==> config.mk <==
export PLATFORM = ihp-sg13g2
export DESIGN_NAME = cpu_seq_ctrl
export DESIGN_NICKNAME = d
export VERILOG_FILES = /design/src/rtl/cpu_seq_pkg.sv /design/src/rtl/cpu_seq_ctrl_opdec.sv /design/src/rtl/cpu_seq_ctrl.sv
export SDC_FILE = /design/constraint.sdc
export NUM_CORES = 1
export LEC_CHECK = 0
export BUFFER_PORTS_ARGS = -buffer_cell sg13g2_buf_2
export CELL_PAD_IN_SITES_DETAIL_PLACEMENT = 1
export CELL_PAD_IN_SITES_GLOBAL_PLACEMENT = 1
export CORE_ASPECT_RATIO = 0.75
export CORE_MARGIN = 20
export CORE_UTILIZATION = 26
export DETAILED_ROUTE_END_ITERATION = 10
export HOLD_SLACK_MARGIN = 0.1
export MAX_ROUTING_LAYER = Metal4
export PLACE_DENSITY_LB_ADDON = 0.1
export RECOVER_POWER = 25
export SLEW_MARGIN = 10
export SYNTH_ARGS = -nofsm -noshare
export SYNTH_HDL_FRONTEND = slang
export SYNTH_SLANG_ARGS = --single-unit
==> constraint.sdc <==
create_clock -name clk -period 0.8 [get_ports clk]
set_input_delay 0.08 -clock clk [delete_from_list [all_inputs] [get_ports clk]]
set_output_delay 0.08 -clock clk [all_outputs]
set_load 0.05 [all_outputs]
==> src/rtl/cpu_seq_pkg.sv <==
// Shared encodings for the single-bus microsequencer: opcodes, ALU ops, FSM states, IR fields.
package cpu_seq_pkg;

  localparam int unsigned OPC_LSB = 12;
  localparam int unsigned RD_LSB  = 9;
  localparam int unsigned RS_LSB  = 6;
  localparam int unsigned FLAG_Z  = 1;

  localparam logic [3:0] OP_NOP  = 4'h0;
  localparam logic [3:0] OP_ADD  = 4'h1;
  localparam logic [3:0] OP_SUB  = 4'h2;
  localparam logic [3:0] OP_AND  = 4'h3;
  localparam logic [3:0] OP_OR   = 4'h4;
  localparam logic [3:0] OP_LD   = 4'h5;
  localparam logic [3:0] OP_ST   = 4'h6;
  localparam logic [3:0] OP_MOV  = 4'h7;
  localparam logic [3:0] OP_JZ   = 4'h8;
  localparam logic [3:0] OP_JMP  = 4'h9;
  localparam logic [3:0] OP_HALT = 4'hF;

  localparam logic [2:0] ALU_ADD   = 3'd0;
  localparam logic [2:0] ALU_SUB   = 3'd1;
  localparam logic [2:0] ALU_AND   = 3'd2;
  localparam logic [2:0] ALU_OR    = 3'd3;
  localparam logic [2:0] ALU_PASSB = 3'd4;

  typedef enum logic [3:0] {
    S_IDLE = 4'd0,
    S_F0   = 4'd1,
    S_F1   = 4'd2,
    S_DEC  = 4'd3,
    S_E0   = 4'd4,
    S_E1   = 4'd5,
    S_WB   = 4'd6,
    S_M0   = 4'd7,
    S_M1   = 4'd8,
    S_J0   = 4'd9,
    S_HALT = 4'd10
  } state_t;

  typedef enum logic [2:0] {
    CL_NOP,
    CL_ALU,
    CL_MOV,
    CL_LD,
    CL_ST,
    CL_JZ,
    CL_JMP,
    CL_HALT
  } op_class_t;

endpackage

==> src/rtl/cpu_seq_ctrl_opdec.sv <==
// Combinational opcode classifier; undefined opcodes decode as NOP with is_illegal set.
module seq_opdec
  import cpu_seq_pkg::*;
(
  input  logic [3:0] opcode,
  output op_class_t  op_class,
  output logic [2:0] alu_op,
  output logic       sets_flags,
  output logic       is_illegal
);

  always_comb begin
    op_class   = CL_NOP;
    alu_op     = ALU_ADD;
    sets_flags = 1'b0;
    is_illegal = 1'b0;
    case (opcode)
      OP_NOP: op_class = CL_NOP;
      OP_ADD, OP_SUB, OP_AND, OP_OR: begin
        op_class   = CL_ALU;
        alu_op     = opcode[2:0] - 3'd1;
        sets_flags = 1'b1;
      end
      OP_MOV: begin
        op_class = CL_MOV;
        alu_op   = ALU_PASSB;
      end
      OP_LD:   op_class = CL_LD;
      OP_ST:   op_class = CL_ST;
      OP_JZ:   op_class = CL_JZ;
      OP_JMP:  op_class = CL_JMP;
      OP_HALT: op_class = CL_HALT;
      default: is_illegal = 1'b1;
    endcase
  end

endmodule

==> src/rtl/cpu_seq_ctrl.sv <==
// Fetch/decode/execute microsequencer for the 16-bit single-bus datapath.
// Optional SEQ_RETIRE_COUNT_EN adds a wrapping retired-instruction counter output.
module cpu_seq_ctrl
  import cpu_seq_pkg::*;
#(
  parameter logic [15:0] RESET_PC = 16'h0000
) (
  input  logic        clk,
  input  logic        reset,
  input  logic        run,
  input  logic [15:0] ir,
  input  logic [3:0]  status,
  output logic [2:0]  rsel,
  output logic        reg_t,
  output logic [2:0]  wsel,
  output logic        wrr,
  output logic        mem_write,
  output logic        mem_t,
  output logic        pc_l,
  output logic        pc_t,
  output logic        pc_inc,
  output logic        ir_l,
  output logic        mar_l,
  output logic        a_l,
  output logic        z_l,
  output logic        z_t,
  output logic [2:0]  alu_op,
  output logic        sflag,
  output logic [15:0] pc_resval,
  output logic        halted,
  output logic        illegal
`ifdef SEQ_RETIRE_COUNT_EN
  ,
  output logic [15:0] retired
`endif
);

  state_t     state;
  state_t     boundary;
  op_class_t  op_class;
  logic [2:0] dec_alu_op;
  logic       dec_sets_flags;
  logic       dec_illegal;
  logic [2:0] rd;
  logic [2:0] rs;
  logic       unused_bits;

  assign rd          = ir[RD_LSB +: 3];
  assign rs          = ir[RS_LSB +: 3];
  assign pc_resval   = RESET_PC;
  assign boundary    = run ? S_F0 : S_IDLE;
  assign unused_bits = ^{ir[5:0], status[3:2], status[0]};

  seq_opdec u_opdec (
    .opcode     (ir[OPC_LSB +: 4]),
    .op_class   (op_class),
    .alu_op     (dec_alu_op),
    .sets_flags (dec_sets_flags),
    .is_illegal (dec_illegal)
  );

`ifdef SEQ_RETIRE_COUNT_EN
  logic retire;
  always_comb begin
    retire = 1'b0;
    case (state)
      S_WB, S_M1, S_J0: retire = 1'b1;
      S_DEC: retire = (op_class == CL_NOP) ||
                      (op_class == CL_JZ && !status[FLAG_Z]);
      default: retire = 1'b0;
    endcase
  end
`endif

  always_ff @(posedge clk) begin
    if (reset) begin
      state <= S_IDLE;
`ifdef SEQ_RETIRE_COUNT_EN
      retired <= '0;
`endif
    end else begin
      case (state)
        S_IDLE: if (run) state <= S_F0;
        S_F0:   state <= S_F1;
        S_F1:   state <= S_DEC;
        S_DEC: begin
          case (op_class)
            CL_ALU, CL_MOV: state <= S_E0;
            CL_LD, CL_ST:   state <= S_M0;
            CL_JZ:          state <= status[FLAG_Z] ? S_J0 : boundary;
            CL_JMP:         state <= S_J0;
            CL_HALT:        state <= S_HALT;
            default:        state <= boundary;
          endcase
        end
        S_E0:             state <= S_E1;
        S_E1:             state <= S_WB;
        S_M0:             state <= S_M1;
        S_WB, S_M1, S_J0: state <= boundary;
        S_HALT:           state <= S_HALT;
        default:          state <= S_IDLE;
      endcase
`ifdef SEQ_RETIRE_COUNT_EN
      if (retire) retired <= retired + 16'd1;
`endif
    end
  end

  // Strobes are decoded from state and the live IR so DEC can flag an illegal opcode in-cycle.
  always_comb begin
    rsel      = '0;
    reg_t     = 1'b0;
    wsel      = '0;
    wrr       = 1'b0;
    mem_write = 1'b0;
    mem_t     = 1'b0;
    pc_l      = 1'b0;
    pc_t      = 1'b0;
    pc_inc    = 1'b0;
    ir_l      = 1'b0;
    mar_l     = 1'b0;
    a_l       = 1'b0;
    z_l       = 1'b0;
    z_t       = 1'b0;
    alu_op    = '0;
    sflag     = 1'b0;
    halted    = 1'b0;
    illegal   = 1'b0;
    case (state)
      S_F0: begin
        pc_t  = 1'b1;
        mar_l = 1'b1;
      end
      S_F1: begin
        mem_t  = 1'b1;
        ir_l   = 1'b1;
        pc_inc = 1'b1;
      end
      S_DEC: illegal = dec_illegal;
      S_E0: begin
        rsel  = rd;
        reg_t = 1'b1;
        a_l   = 1'b1;
      end
      S_E1: begin
        rsel   = rs;
        reg_t  = 1'b1;
        z_l    = 1'b1;
        alu_op = dec_alu_op;
        sflag  = dec_sets_flags;
      end
      S_WB: begin
        z_t  = 1'b1;
        wsel = rd;
        wrr  = 1'b1;
      end
      S_M0: begin
        rsel  = rs;
        reg_t = 1'b1;
        mar_l = 1'b1;
      end
      S_M1: begin
        if (op_class == CL_ST) begin
          rsel      = rd;
          reg_t     = 1'b1;
          mem_write = 1'b1;
        end else begin
          mem_t = 1'b1;
          wsel  = rd;
          wrr   = 1'b1;
        end
      end
      S_J0: begin
        rsel  = rs;
        reg_t = 1'b1;
        pc_l  = 1'b1;
      end
      S_HALT:  halted = 1'b1;
      default: halted = 1'b0;
    endcase
  end

endmodule

Yosys cells after proc, flatten, opt, wreduce, memory -nomap -nowiden:

Cells that the tools add are included.
W data, S select, Z words.

* register bits after elaboration: 4
* latch bits: 0
* RAM bits: 0
* bits in read-only memories: 0
* input bits: 23
* logic and storage cells: 70
* memories kept: 0

* add/sub/neg operators: 1
* $mul: 0
* divide/modulo/power cells: 0
* $lt $le $gt $ge: 0
* equal/unequal tests: 28
* shifts and indexed selects: 0
* multiplexer cells: 30
* bitwise logic cells: 0
* reduce and logical (&&, ||, !) cells: 10

Operators with widths (count)
* $pmux W4 S9: 1
* $eq A4 B3 Y1 const B: 8
* $eq A4 B4 Y1 const B: 6
* $pmux W3 S7: 1
* $pmux W4 S5: 1
* $eq A4 B2 Y1 const B: 4
* $mux W1: 16
* $eq A3 B3 Y1 const B: 4
* $pmux W3 S2: 2
* $reduce_or A11 Y1: 1
* $mux W3: 3
* $pmux W3 S3: 1
* $eq A4 B1 Y1 const B: 2
* $logic_not A4 Y1: 2
* $mux W4: 2
* $reduce_or A4 Y1: 2
* $eq A3 B2 Y1 const B: 2
* $pmux W1 S2: 3
* $reduce_or A2 Y1: 3
* $reduce_or A3 Y1: 2
* $eq A3 B1 Y1 const B: 1
* $sub A3 B1 Y3 const B: 1
* $ne A2 B2 Y1 const B: 1

Logic depth before layout (Yosys ltp):

Gate-level depths: netlist of run 1.

* word-level depth: 7
* depth in mapped cells: 5
* gate-level depth less buffers: 4

Modules after synthesis:

Synthesis of run 1 repeated with hierarchy kept, for this count alone.

* cells, all modules: 136
* area, all modules: 1504.1 sq um

By module, submodules not included
* cpu_seq_ctrl: instances 1, cells each 111, area an instance 1186.6 sq um, sequential area each 196.0 sq um
* seq_opdec: instances 1, cells each 25, area an instance 317.5 sq um, sequential area each 0.0 sq um

Worst setup path before layout of run 1:

Ideal clock, no wire load.

* kind: register to output
* from: register state[2]
* to: output port rsel[0]
* data arrival time: 1353 ps
* setup slack: -633 ps
* cell stages (with the launch flop): 6
* buffers on the path: 1
* path through: dfrbpq_1 > or2_1 > buf_4 > nor4_2 > nor2_2 > o21ai_1

* cells in the longest elaborated chain, start to end: 3
* elaborated cells on any way between the ends: 7
* those cells by class: 5 x eq/ne; 1 x mux; 1 x reduce/logical

Ends and longest elaborated chain
* from (decl): line cpu_seq_ctrl.sv:38 `state_t state;`
* from (signal assigned): line cpu_seq_ctrl.sv:90 `CL_JZ: state <= status[FLAG_Z] ? S_J0 : boundary;`
* from (signal assigned): line cpu_seq_ctrl.sv:93 `default: state <= boundary;`
* from (signal assigned): line cpu_seq_ctrl.sv:99 `S_WB, S_M1, S_J0: state <= boundary;`
* $eq A4 B3 Y1 or $eq A4 B4 Y1 (tied branches): line cpu_seq_ctrl.sv:129 `case (state)`
* $reduce_or A3 Y1 (no line)
* $pmux W3 S3 *: line cpu_seq_ctrl.sv:129
* to (decl): line cpu_seq_ctrl.sv:13 `output logic [2:0] rsel,`

Mark *: on every way between the ends. The rest lies on a longest branch, timed or not.

Worst setup path in the final report of run 1:

* from: register state[0]
* to: output port rsel[2]

The elaborated chain is that of the path after synthesis.

==> results of run 1 <==
metrics by stage:
stage / cells / util, % / instance area [um^2]
after floorplan: 146 / - / 1550
after global placement: 201 / 42.7 / 2000
after detailed placement: 201 / 42.7 / 2000
after CTS: 216 / 54.5 / 2550
after global routing: 223 / 57.1 / 2670
final: 223 / 57.1 / 2670
cell usage after synthesis:
cell and count:
dfrbpq_1 4, nor2b_1 5, and3_1 1, nand2_1 4, a22oi_1 2, and2_1 1, mux2_1 3, nor3_1 8
and4_1 1, a21oi_1 7, buf_8 1, nand4_1 2, o21ai_1 10, nor4_2 1, buf_1 18, nor4_1 1
buf_4 3, xnor2_1 2, nand3_1 5, nand2b_2 2, tielo 1, nor2_1 18, buf_2 4, inv_1 6
nand2b_1 9, nor2_2 2, nand3b_1 1, or2_1 5, tiehi 1
placed cells by master, fill, tap and decap left out:
master	count
or2_1	5
a22oi_1	2
nand2b_2	3
nand3b_1	1
nor2_1	5
nand3_1	5
nor2_2	15
and3_2	1
nor3_2	6
buf_1	44
buf_16	1
and2_1	1
a21oi_2	2
tielo	16
and4_2	1
nor2b_2	1
xnor2_1	2
nand4_1	2
inv_1	4
nor2b_1	4
buf_2	26
o21ai_1	10
mux2_1	3
nand2b_1	8
buf_4	7
tiehi	4
nand2_2	1
inv_4	1
nor4_2	2
nor3_1	2
buf_8	25
dfrbpq_2	4
nand2_1	3
inv_2	1
a21oi_1	5
worst max path at each step:
stage	from	endpoint	slack [ns]	cells after the start
after global placement	state[3]$_SDFFE_PP0P_	rsel[0]	-0.17	5
after floorplan	state[3]$_SDFFE_PP0P_	rsel[0]	-0.61	5
after global routing	state[0]$_SDFFE_PP0P_	rsel[2]	-0.44	5
after CTS	state[2]$_SDFFE_PP0P_	rsel[2]	-0.31	5
final	state[0]$_SDFFE_PP0P_	rsel[2]	-0.39	5
after detailed placement	state[3]$_SDFFE_PP0P_	rsel[1]	-0.17	5
routing by layer:
metal,wire length [um],track usage (%),up-vias
Metal1,-,-,574
Metal2,3610,17.9,586
Metal3,2500,9.53,20
Metal4,59,0,0
Metal5,0,-,-
power groups by stage:
stage | Combinational (mW) | Sequential, mW | Clock, mW
CTS | 0.540 | 0.302 | 0.200
finish | 0.595 | 0.302 | 0.214
detailed placement | 0.446 | 0.300 | 0
floorplan | 0.336 | 0.294 | 0
global placement | 0.437 | 0.298 | 0
global route | 0.635 | 0.303 | 0.227
critical path: stages (launching register included):
cell      delay [ns]
dfrbpq_2        0.20
nand2b_2        0.13
nor4_2          0.21
nor2_2          0.11
o21ai_1         0.13
buf_4           0.16
logic make-up (layout without fill, tap and decap cells):
| group | after synthesis | count (layout) | share of synthesized area [%] |
|---|---|---|---|
| buffers and inverters | 32 | 109 | 19.9 |
| other | 2 | 20 | 1.08 |
| AND/OR/NAND/NOR | 66 | 66 | 45.1 |
| AO/OA/AOI/OAI | 19 | 19 | 13.1 |
| flip-flops | 4 | 4 | 14.6 |
| multiplexers | 3 | 3 | 4.06 |
| XOR/XNOR | 2 | 2 | 2.17 |
area by class of cell:
cell class / count / area share [%]
Inverter: 6 / 1.49
Multi-Input combinational cell: 90 / 37.1
Timing Repair Buffer: 100 / 46.7
Sequential cell: 4 / 7.61
Tie cell: 20 / 5.43
Clock buffer: 3 / 1.63
repair_timing:
item	CTS	global route
hold buffers	0	0
pin swaps	17	15
setup buffers	19	9
resized for setup	71	9
endpoints found under the setup margin	28	28
==> flow_metrics.py, run 1 <==
metrics = {
    "placement": {
        "hpwlAfterDp_um": 4330,
        "port_buffers": 37,
        "gp_congestion": 0.657,
        "pre_cts_ws_ns": -0.172,
    },
    "cells_and_area": {
        "fillers": 362,
        "largest_register_ffs": 4,
        "multi_input_area_um2": 991,
        "regArea_um2": 203,
        "layout-drive-gt1-share_pct": 43.5,
        "reg_top3": "state (4)",
        "nets": 248,
        "insertedDiodeCount": 0,
        "largest_register": "state",
        "area_growth_pct": 99.2,
    },
    "power_and_ir_drop": {
        "switching_share_pct": 39.8,
        "pwr-share-comb_pct": 53.6,
        "p_leak_nw": 126,
        "p_switching_mw": 0.442,
        "p_seq_share_pct": 27.2,
        "irDropWorstVdd_mv": 2.33,
        "powerDensity_nw_per_um2": 416,
        "power_mw": 1.11,
        "p_clk_share_pct": 19.3,
        "p_int_mw": 0.668,
    },
    "worst_setup_path": {
        "cp.arrival_ns": 1.11,
        "reg2reg_depth": 7,
        "crit_type": "reg -> out",
        "reg2reg_to": "state[2]$_SDFFE_PP0P_",
        "reg2reg_from": "state[2]$_SDFFE_PP0P_",
        "critPathMaxFanout": 5,
        "critPathLaunchType": "register",
        "worstPathRequired_ns": 0.72,
        "critPathCaptureType": "output port",
        "r2r_slack_ns": -0.22,
    },
    "global_routing": {
        "antenna_found_initial": 0,
        "grtUsageTotal_pct": 9.18,
        "grt_pass1_wl_um": 9200,
        "grt_pass1_vias": 1275,
        "grt_max_degree": 9,
        "overflow": 0,
    },
    "floorplan": {
        "rows": 15,
        "die_height_um": 102,
        "core_area_um2": 4680,
        "nWellTaps": 0,
        "die_area_um2": 12600,
        "io_pins": 63,
        "initial_utilization_pct": 28.6,
        "chipWidth_um": 123,
    },
    "cts": {
        "root_buffer": "buf_4",
        "clk_latency_ns": 0.16,
        "numClockSinks": 4,
        "path_clk_slew_ns": 0.04,
        "numCtsBuffers": 3,
        "htree_levels": 1,
        "clock_path_buffers": 2,
        "cts_tree": "built",
    },
    "sta": {
        "fin_worst_skew_ns": 0.00690,
        "fmax_ghz": 0.843,
        "drv_fanout": 0,
        "fin_crit_sh_pct": 148,
        "hold_slack_ns": 0.124,
        "slew_headroom_pct": 92.1,
        "worstMarginPinSlew_ns": 0.197,
        "min_period_ns": 1.19,
        "slew_viol_final": 0,
        "rsz0062_at_grt": "yes",
        "setup_viol": 28,
        "finalSetupTns_ns": -6.54,
        "hold_viol_final": 0,
        "fin_ws_ns": -0.387,
    },
    "route": {
        "vias_per_cell": 5.29,
        "dr.pass1.iters": 4,
        "antenna_left": 0,
        "wl_per_cell_um": 27.7,
        "vias": 1180,
        "drt_iter0_drc": 63,
        "drc": 0,
        "drt-total-wl_um": 6170,
    },
    "synthesis": {
        "synth.area.top_cells": "dfrbpq_1, buf_1, nor2_1, o21ai_1, nand2b_1",
        "synth_seq_area_share_pct": 14.6,
        "syn_area_per_cell_um2": 10.5,
        "synth-seq-cells": 4,
        "yosysWarnings": 1,
        "synth.distinct_cells": 29,
        "yosysTopAreaCellShare_pct": 14.6,
        "synthCells": 128,
        "synth_top_area_cell": "dfrbpq_1",
        "netlist_area_um2": 1340,
    },
    "hold_path": {
        "holdPathEnd": "state[3]$_SDFFE_PP0P_",
        "holdCritStartpoint": "reset",
        "hold_depth": 3,
        "worst_hold_path_type": "in -> reg",
    },
    "outcome": {
        "failed_checks": "negative setup slack",
        "outcome": "finished with violations",
    },
    "flow_run": {
        "max-cap-violations": 0,
    },
}
Note: power is estimated with default switching activity, not from simulation.
==> run 2, diff against run 1 <==
--- a/config.mk
+++ b/config.mk
@@ -11,11 +11,13 @@
 export CORE_ASPECT_RATIO = 0.75
 export CORE_MARGIN = 20
 export CORE_UTILIZATION = 26
+export CTS_CLUSTER_SIZE = 6
 export DETAILED_ROUTE_END_ITERATION = 10
 export HOLD_SLACK_MARGIN = 0.1
 export MAX_ROUTING_LAYER = Metal4
 export PLACE_DENSITY_LB_ADDON = 0.1
 export RECOVER_POWER = 25
+export REMOVE_ABC_BUFFERS = 1
 export SLEW_MARGIN = 10
 export SYNTH_ARGS = -nofsm -noshare
 export SYNTH_HDL_FRONTEND = slang
==> run 2 against run 1 <==
  * The run still ends with negative setup slack unresolved
  * Sequential power hardly changed
  * Largest power group unchanged
  * Highest routed layer unchanged
  * Global-route usage is 1.4 points lower
  * Combinational power is 9.1% higher
  * Worst setup slack better by 0.068 ns
==> flow_metrics.py, run 2 (synthesis results as in run 1) <==
metrics = {
    "route": {
        "drt_iter0_drc": 73,
        "vias": 1076,
        "drt-total-wl_um": 5490,
        "vias_per_cell": 4.96,
        "dr.pass1.iters": 3,
        "drc": 0,
        "dr_wl_metal4_um": 13,
        "wl_metal3_um": 2310,
        "wl_per_cell_um": 25.3,
        "drt-metal2-wl_um": 3170,
        "antenna_left": 0,
    },
    "worst_setup_path": {
        "critPathMaxFanout": 4,
        "path_common_cell": "o21ai_1",
        "r2r_slack_ns": -0.21,
        "crit_type": "reg -> out",
        "worstPathRequired_ns": 0.72,
        "reg2reg_to": "state[2]$_SDFFE_PP0P_",
        "cp.arrival_ns": 1.04,
        "slowest_stage": "dfrbpq_2",
        "critPathMaxStageDelay_ns": 0.18,
        "reg2reg_depth": 8,
        "cp_cell_sequence": "or2_1, o21ai_1, buf_2, nand3_1, o21ai_1, buf_4",
        "critPathCaptureType": "output port",
        "reg2reg_from": "state[0]$_SDFFE_PP0P_",
        "critPathLaunchType": "register",
    },
    "cts": {
        "clock_path_buffers": 2,
        "path_clk_slew_ns": 0.03,
        "htree_levels": 1,
        "numClockSinks": 4,
        "numCtsBuffers": 3,
        "cts_tree": "built",
        "postCtsHoldBufs": 0,
        "root_buffer": "buf_4",
        "clk_latency_ns": 0.16,
    },
    "sta": {
        "min_period_ns": 1.12,
        "fmax_ghz": 0.894,
        "rsz0062_at_grt": "yes",
        "fin_worst_skew_ns": 0.00183,
        "drv_fanout": 0,
        "fin_ws_ns": -0.318,
        "setup_viol": 28,
        "slew_headroom_pct": 92.8,
        "hold_viol_final": 0,
        "fin_crit_sh_pct": 140,
        "slew_viol_final": 0,
        "worstMarginPinSlew_ns": 0.181,
        "hold_slack_ns": 0.120,
    },
    "floorplan": {
        "io_pins": 63,
        "die_height_um": 102,
        "nWellTaps": 0,
        "die_area_um2": 12600,
        "core_area_um2": 4680,
        "rows": 15,
        "chipWidth_um": 123,
        "initial_utilization_pct": 28.6,
    },
    "cells_and_area": {
        "layout-drive-gt1-share_pct": 46.5,
        "fillers": 354,
        "nets": 242,
        "largest_register_ffs": 4,
        "reg_top3": "state (4)",
        "insertedDiodeCount": 0,
        "area_growth_pct": 100,
        "layout_commonest_cell": "buf_1",
        "postLayoutCellArea_um2": 2680,
        "final_cell_mix": "buf_1, buf_2, buf_8, tielo, nor2_2",
        "fin_cells": 217,
        "largest_register": "state",
    },
    "hold_path": {
        "holdCritStartpoint": "reset",
        "hold_depth": 3,
        "worst_hold_path_type": "in -> reg",
        "holdPathEnd": "state[3]$_SDFFE_PP0P_",
    },
    "global_routing": {
        "grt_pass1_vias": 1133,
        "grt_max_degree": 9,
        "overflow": 0,
        "antenna_found_initial": 0,
        "grtUsageTotal_pct": 7.74,
        "grt_pass1_wl_um": 7800,
    },
    "placement": {
        "hpwlAfterDp_um": 4160,
        "placed_area_um2": 1900,
        "dp.cells": 198,
        "port_buffers": 37,
        "gp_congestion": 0.656,
        "pre_cts_ws_ns": -0.166,
    },
    "flow_run": {
        "max-cap-violations": 0,
    },
    "power_and_ir_drop": {
        "irDropWorstVdd_mv": 3.82,
        "p_leak_nw": 129,
        "powerDensity_nw_per_um2": 428,
        "power_mw": 1.15,
    },
    "outcome": {
        "failed_checks": "negative setup slack",
        "outcome": "finished with violations",
    },
}
run 2: final cells by class:
class                      instances  area, um^2  area share (%)
sequential                         4         201            7.51
multi-input combinational         90        1000            37.3
timing repair buffer              94        1250            46.5
clock buffer                       3        43.5            1.62
tie                               20         145            5.41
inverter                           6        47.2            1.76
run 2: per-stage QoR:
step	setup TNS, ns	util, %
2_1_floorplan	-7.03	-
3_3_place_gp	-2.08	40.5
3_5_place_dp	-2.55	40.5
4_1_cts	-5.47	52.9
5_1_grt	-7.53	57.3
6_report	-6.09	57.3
run 2: worst max-delay path, delay by kind of cell, from the launching register on:
| kind | cells | cell delay (ns) |
|---|---|---|
| DFF | 1 | 0.18 |
| and+or+nand+nor | 2 | 0.26 |
| AOI/OAI and AO/OA | 2 | 0.18 |
| buffers and inverters | 2 | 0.26 |
run 2: metal layers:
metal	up-vias	track usage, %	part of all wire (%)
Metal1	562	-	-
Metal2	510	14.8	58
Metal3	4	8.22	42
Metal4	0	0	0.24
Metal5	-	-	0
run 2: report_power, final:
| part | internal, mW | switching (mW) | total (mW) |
|---|---|---|---|
| combinational | 0.296 | 0.353 | 0.649 |
| sequential | 0.292 | 0.0101 | 0.302 |
| clock | 0.136 | 0.0607 | 0.197 |
| total | 0.724 | 0.424 | 1.15 |
run 2: worst max-delay path by stage:
stage / startpoint / to / slack, ns / cells after the start
2_1_floorplan: state[2]$_SDFFE_PP0P_ / rsel[0] / -0.71 / 4
4_1_cts: state[2]$_SDFFE_PP0P_ / rsel[0] / -0.30 / 5
3_5_place_dp: state[3]$_SDFFE_PP0P_ / rsel[0] / -0.17 / 5
3_3_place_gp: state[1]$_SDFFE_PP0P_ / rsel[0] / -0.14 / 6
5_1_grt: state[1]$_SDFFE_PP0P_ / rsel[0] / -0.40 / 6
6_report: state[1]$_SDFFE_PP0P_ / rsel[0] / -0.32 / 6
run 2: what timing repair did:
| action | 4_1_cts | 5_1_grt |
|---|---|---|
| gates resized for setup | 84 | 21 |
| setup buffers | 11 | 13 |
| pin swaps | 19 | 18 |
| endpoints found under the setup margin | 28 | 28 |
| endpoints found under the hold margin | 0 | 0 |
==> run 3, diff against run 2 <==
--- a/config.mk
+++ b/config.mk
@@ -18,6 +18,7 @@
 export PLACE_DENSITY_LB_ADDON = 0.1
 export RECOVER_POWER = 25
 export REMOVE_ABC_BUFFERS = 1
+export SKIP_CTS_REPAIR_TIMING = 1
 export SLEW_MARGIN = 10
 export SYNTH_ARGS = -nofsm -noshare
 export SYNTH_HDL_FRONTEND = slang
==> run 3 against run 2 <==
  * The flow still finishes with violations (negative setup slack)
  * Non-clock buffer count is 6 lower
  * Hold slack lost 0.0036 ns
  * Flip-flop and latch count unchanged
  * Core utilization decreased by 4.7 points
  * Clock power fell by 3%
  * Die area is the same
  * Power shrank 7.2%
  * Fmax grew 0.34%
==> flow_metrics.py, run 3 (synthesis results as in run 1) <==
metrics = {
    "outcome": {
        "outcome": "finished with violations",
        "failed_checks": "negative setup slack",
    },
    "power_and_ir_drop": {
        "p_int_mw": 0.667,
        "powerDensity_nw_per_um2": 432,
        "irDropWorstVdd_mv": 4.53,
        "p_seq_share_pct": 28.2,
        "p_leak_nw": 136,
        "switching_share_pct": 37.4,
        "p_switching_mw": 0.399,
        "pwr-share-comb_pct": 53.7,
        "p_clk_share_pct": 18.0,
    },
    "worst_setup_path": {
        "reg2reg_to": "state[2]$_SDFFE_PP0P_",
        "cp.buffers_inverters": 1,
        "critPathMaxStageDelay_ns": 0.19,
        "cp_cell_sequence": "or2_1, nor4_2, nor2_2, o21ai_1, buf_4",
        "crit_type": "reg -> out",
        "critPathLaunchType": "register",
        "reg2reg_depth": 7,
        "critPathMaxFanout": 4,
        "critPathCaptureType": "output port",
        "crit_family": "simple AND/OR/NAND/NOR gates",
        "r2r_slack_ns": -0.17,
        "worstPathRequired_ns": 0.72,
        "crit_end": "rsel[0]",
        "slowest_stage": "nor4_2",
        "cp.arrival_ns": 1.03,
        "crit_start": "state[2]$_SDFFE_PP0P_",
        "reg2reg_from": "state[0]$_SDFFE_PP0P_",
        "crit_cells": 5,
    },
    "sta": {
        "fin_ws_ns": -0.315,
        "rsz0062_at_grt": "yes",
        "slew_viol_final": 0,
        "hold_slack_ns": 0.116,
        "drv_fanout": 0,
        "fin_worst_skew_ns": 0.000715,
        "slew_headroom_pct": 92.8,
        "setup_viol": 28,
        "fin_crit_sh_pct": 139,
        "fmax_ghz": 0.897,
        "min_period_ns": 1.11,
        "hold_viol_final": 0,
        "worstMarginPinSlew_ns": 0.181,
    },
    "route": {
        "wl_per_cell_um": 24.3,
        "drt_iter0_drc": 56,
        "antenna_left": 0,
        "vias": 1032,
        "dr.pass1.iters": 4,
        "drt-total-wl_um": 5120,
        "drc": 0,
        "vias_per_cell": 4.89,
    },
    "cells_and_area": {
        "final_cell_mix": "buf_1, buf_2, buf_8, tielo",
        "largest_register": "state",
        "layout_commonest_cell": "buf_1",
        "largest_register_ffs": 4,
        "fin_cells": 211,
        "insertedDiodeCount": 0,
        "nets": 236,
        "layout-drive-gt1-share_pct": 44.1,
        "reg_top3": "state (4)",
        "area_growth_pct": 83.9,
    },
    "hold_path": {
        "worst_hold_path_type": "in -> reg",
    },
    "floorplan": {
        "die_area_um2": 12600,
        "chipWidth_um": 123,
        "initial_utilization_pct": 28.6,
        "rows": 15,
        "core_area_um2": 4680,
        "io_pins": 63,
        "die_height_um": 102,
        "nWellTaps": 0,
    },
    "global_routing": {
        "grt_max_degree": 9,
        "overflow": 0,
        "grtUsageTotal_pct": 7.08,
        "antenna_found_initial": 0,
        "grt_pass1_wl_um": 7280,
        "grt_pass1_vias": 1102,
    },
    "placement": {
        "hpwlAfterDp_um": 4160,
        "dp.cells": 198,
        "port_buffers": 37,
        "gp_congestion": 0.656,
    },
    "cts": {
        "numCtsBuffers": 3,
        "root_buffer": "buf_4",
        "numClockSinks": 4,
        "clk_latency_ns": 0.15,
        "path_clk_slew_ns": 0.03,
        "cts_tree": "built",
        "htree_levels": 1,
        "clock_path_buffers": 2,
    },
    "flow_run": {
        "max-cap-violations": 0,
    },
}
==> run 3: worst min path at each step <==
stage	slack [ns]	depth (start not counted)	to	start
after floorplan	0.18	2	state[3]$_SDFFE_PP0P_	ir[15]
after global placement	0.27	3	state[3]$_SDFFE_PP0P_	reset
after detailed placement	0.28	3	state[3]$_SDFFE_PP0P_	reset
after CTS	0.12	3	state[3]$_SDFFE_PP0P_	reset
after global routing	0.12	3	state[3]$_SDFFE_PP0P_	reset
final	0.12	3	state[3]$_SDFFE_PP0P_	reset
==> run 3: final cells by class <==
cell class              instances  area (um^2)
clock buffers                   3         43.5
repair buffers                 88         1050
flip-flops and latches          4          203
fillers                       369         2220
multi-input cells              90          989
tie cells                      20          145
inverters                       6         36.3
==> run 3: worst min-delay path, stage by stage <==
cell and delay, ns:
buf_2 0.06, nand2b_1 0.06, a21oi_1 0.04
==> run 3: metal layers <==
layer / up-vias / share of wire [%] / GRT usage, % / routed length (um)
Metal1: 553 / - / - / -
Metal2: 472 / 57 / 12.9 / 2910
Metal3: 7 / 42 / 8.03 / 2160
Metal4: 0 / 0.82 / 0 / 42
Metal5: - / 0 / - / 0
==> run 3: per-stage QoR <==
step | worst slack (ns) | total power, mW | cell area (um^2) | setup TNS, ns | utilization [%]
5_1_grt | -0.387 | 1.13 | 2470 | -7.78 | 52.7
6_report | -0.315 | 1.07 | 2470 | -6.12 | 52.7
3_3_place_gp | -0.140 | 0.717 | 1900 | -2.08 | 40.5
4_1_cts | -0.342 | 0.923 | 1940 | -6.76 | 41.5
3_5_place_dp | -0.166 | 0.726 | 1900 | -2.55 | 40.5
2_1_floorplan | -0.707 | 0.558 | 1240 | -7.03 | -
==> run 3: power groups by stage <==
stage                     registers (mW)  clock network [mW]  logic, mW
after CTS                          0.296               0.198      0.429
after global routing               0.302               0.214      0.612
after detailed placement           0.298                   0      0.428
final                              0.301               0.192      0.573
after floorplan                    0.307                   0      0.251
after global placement             0.297                   0      0.420
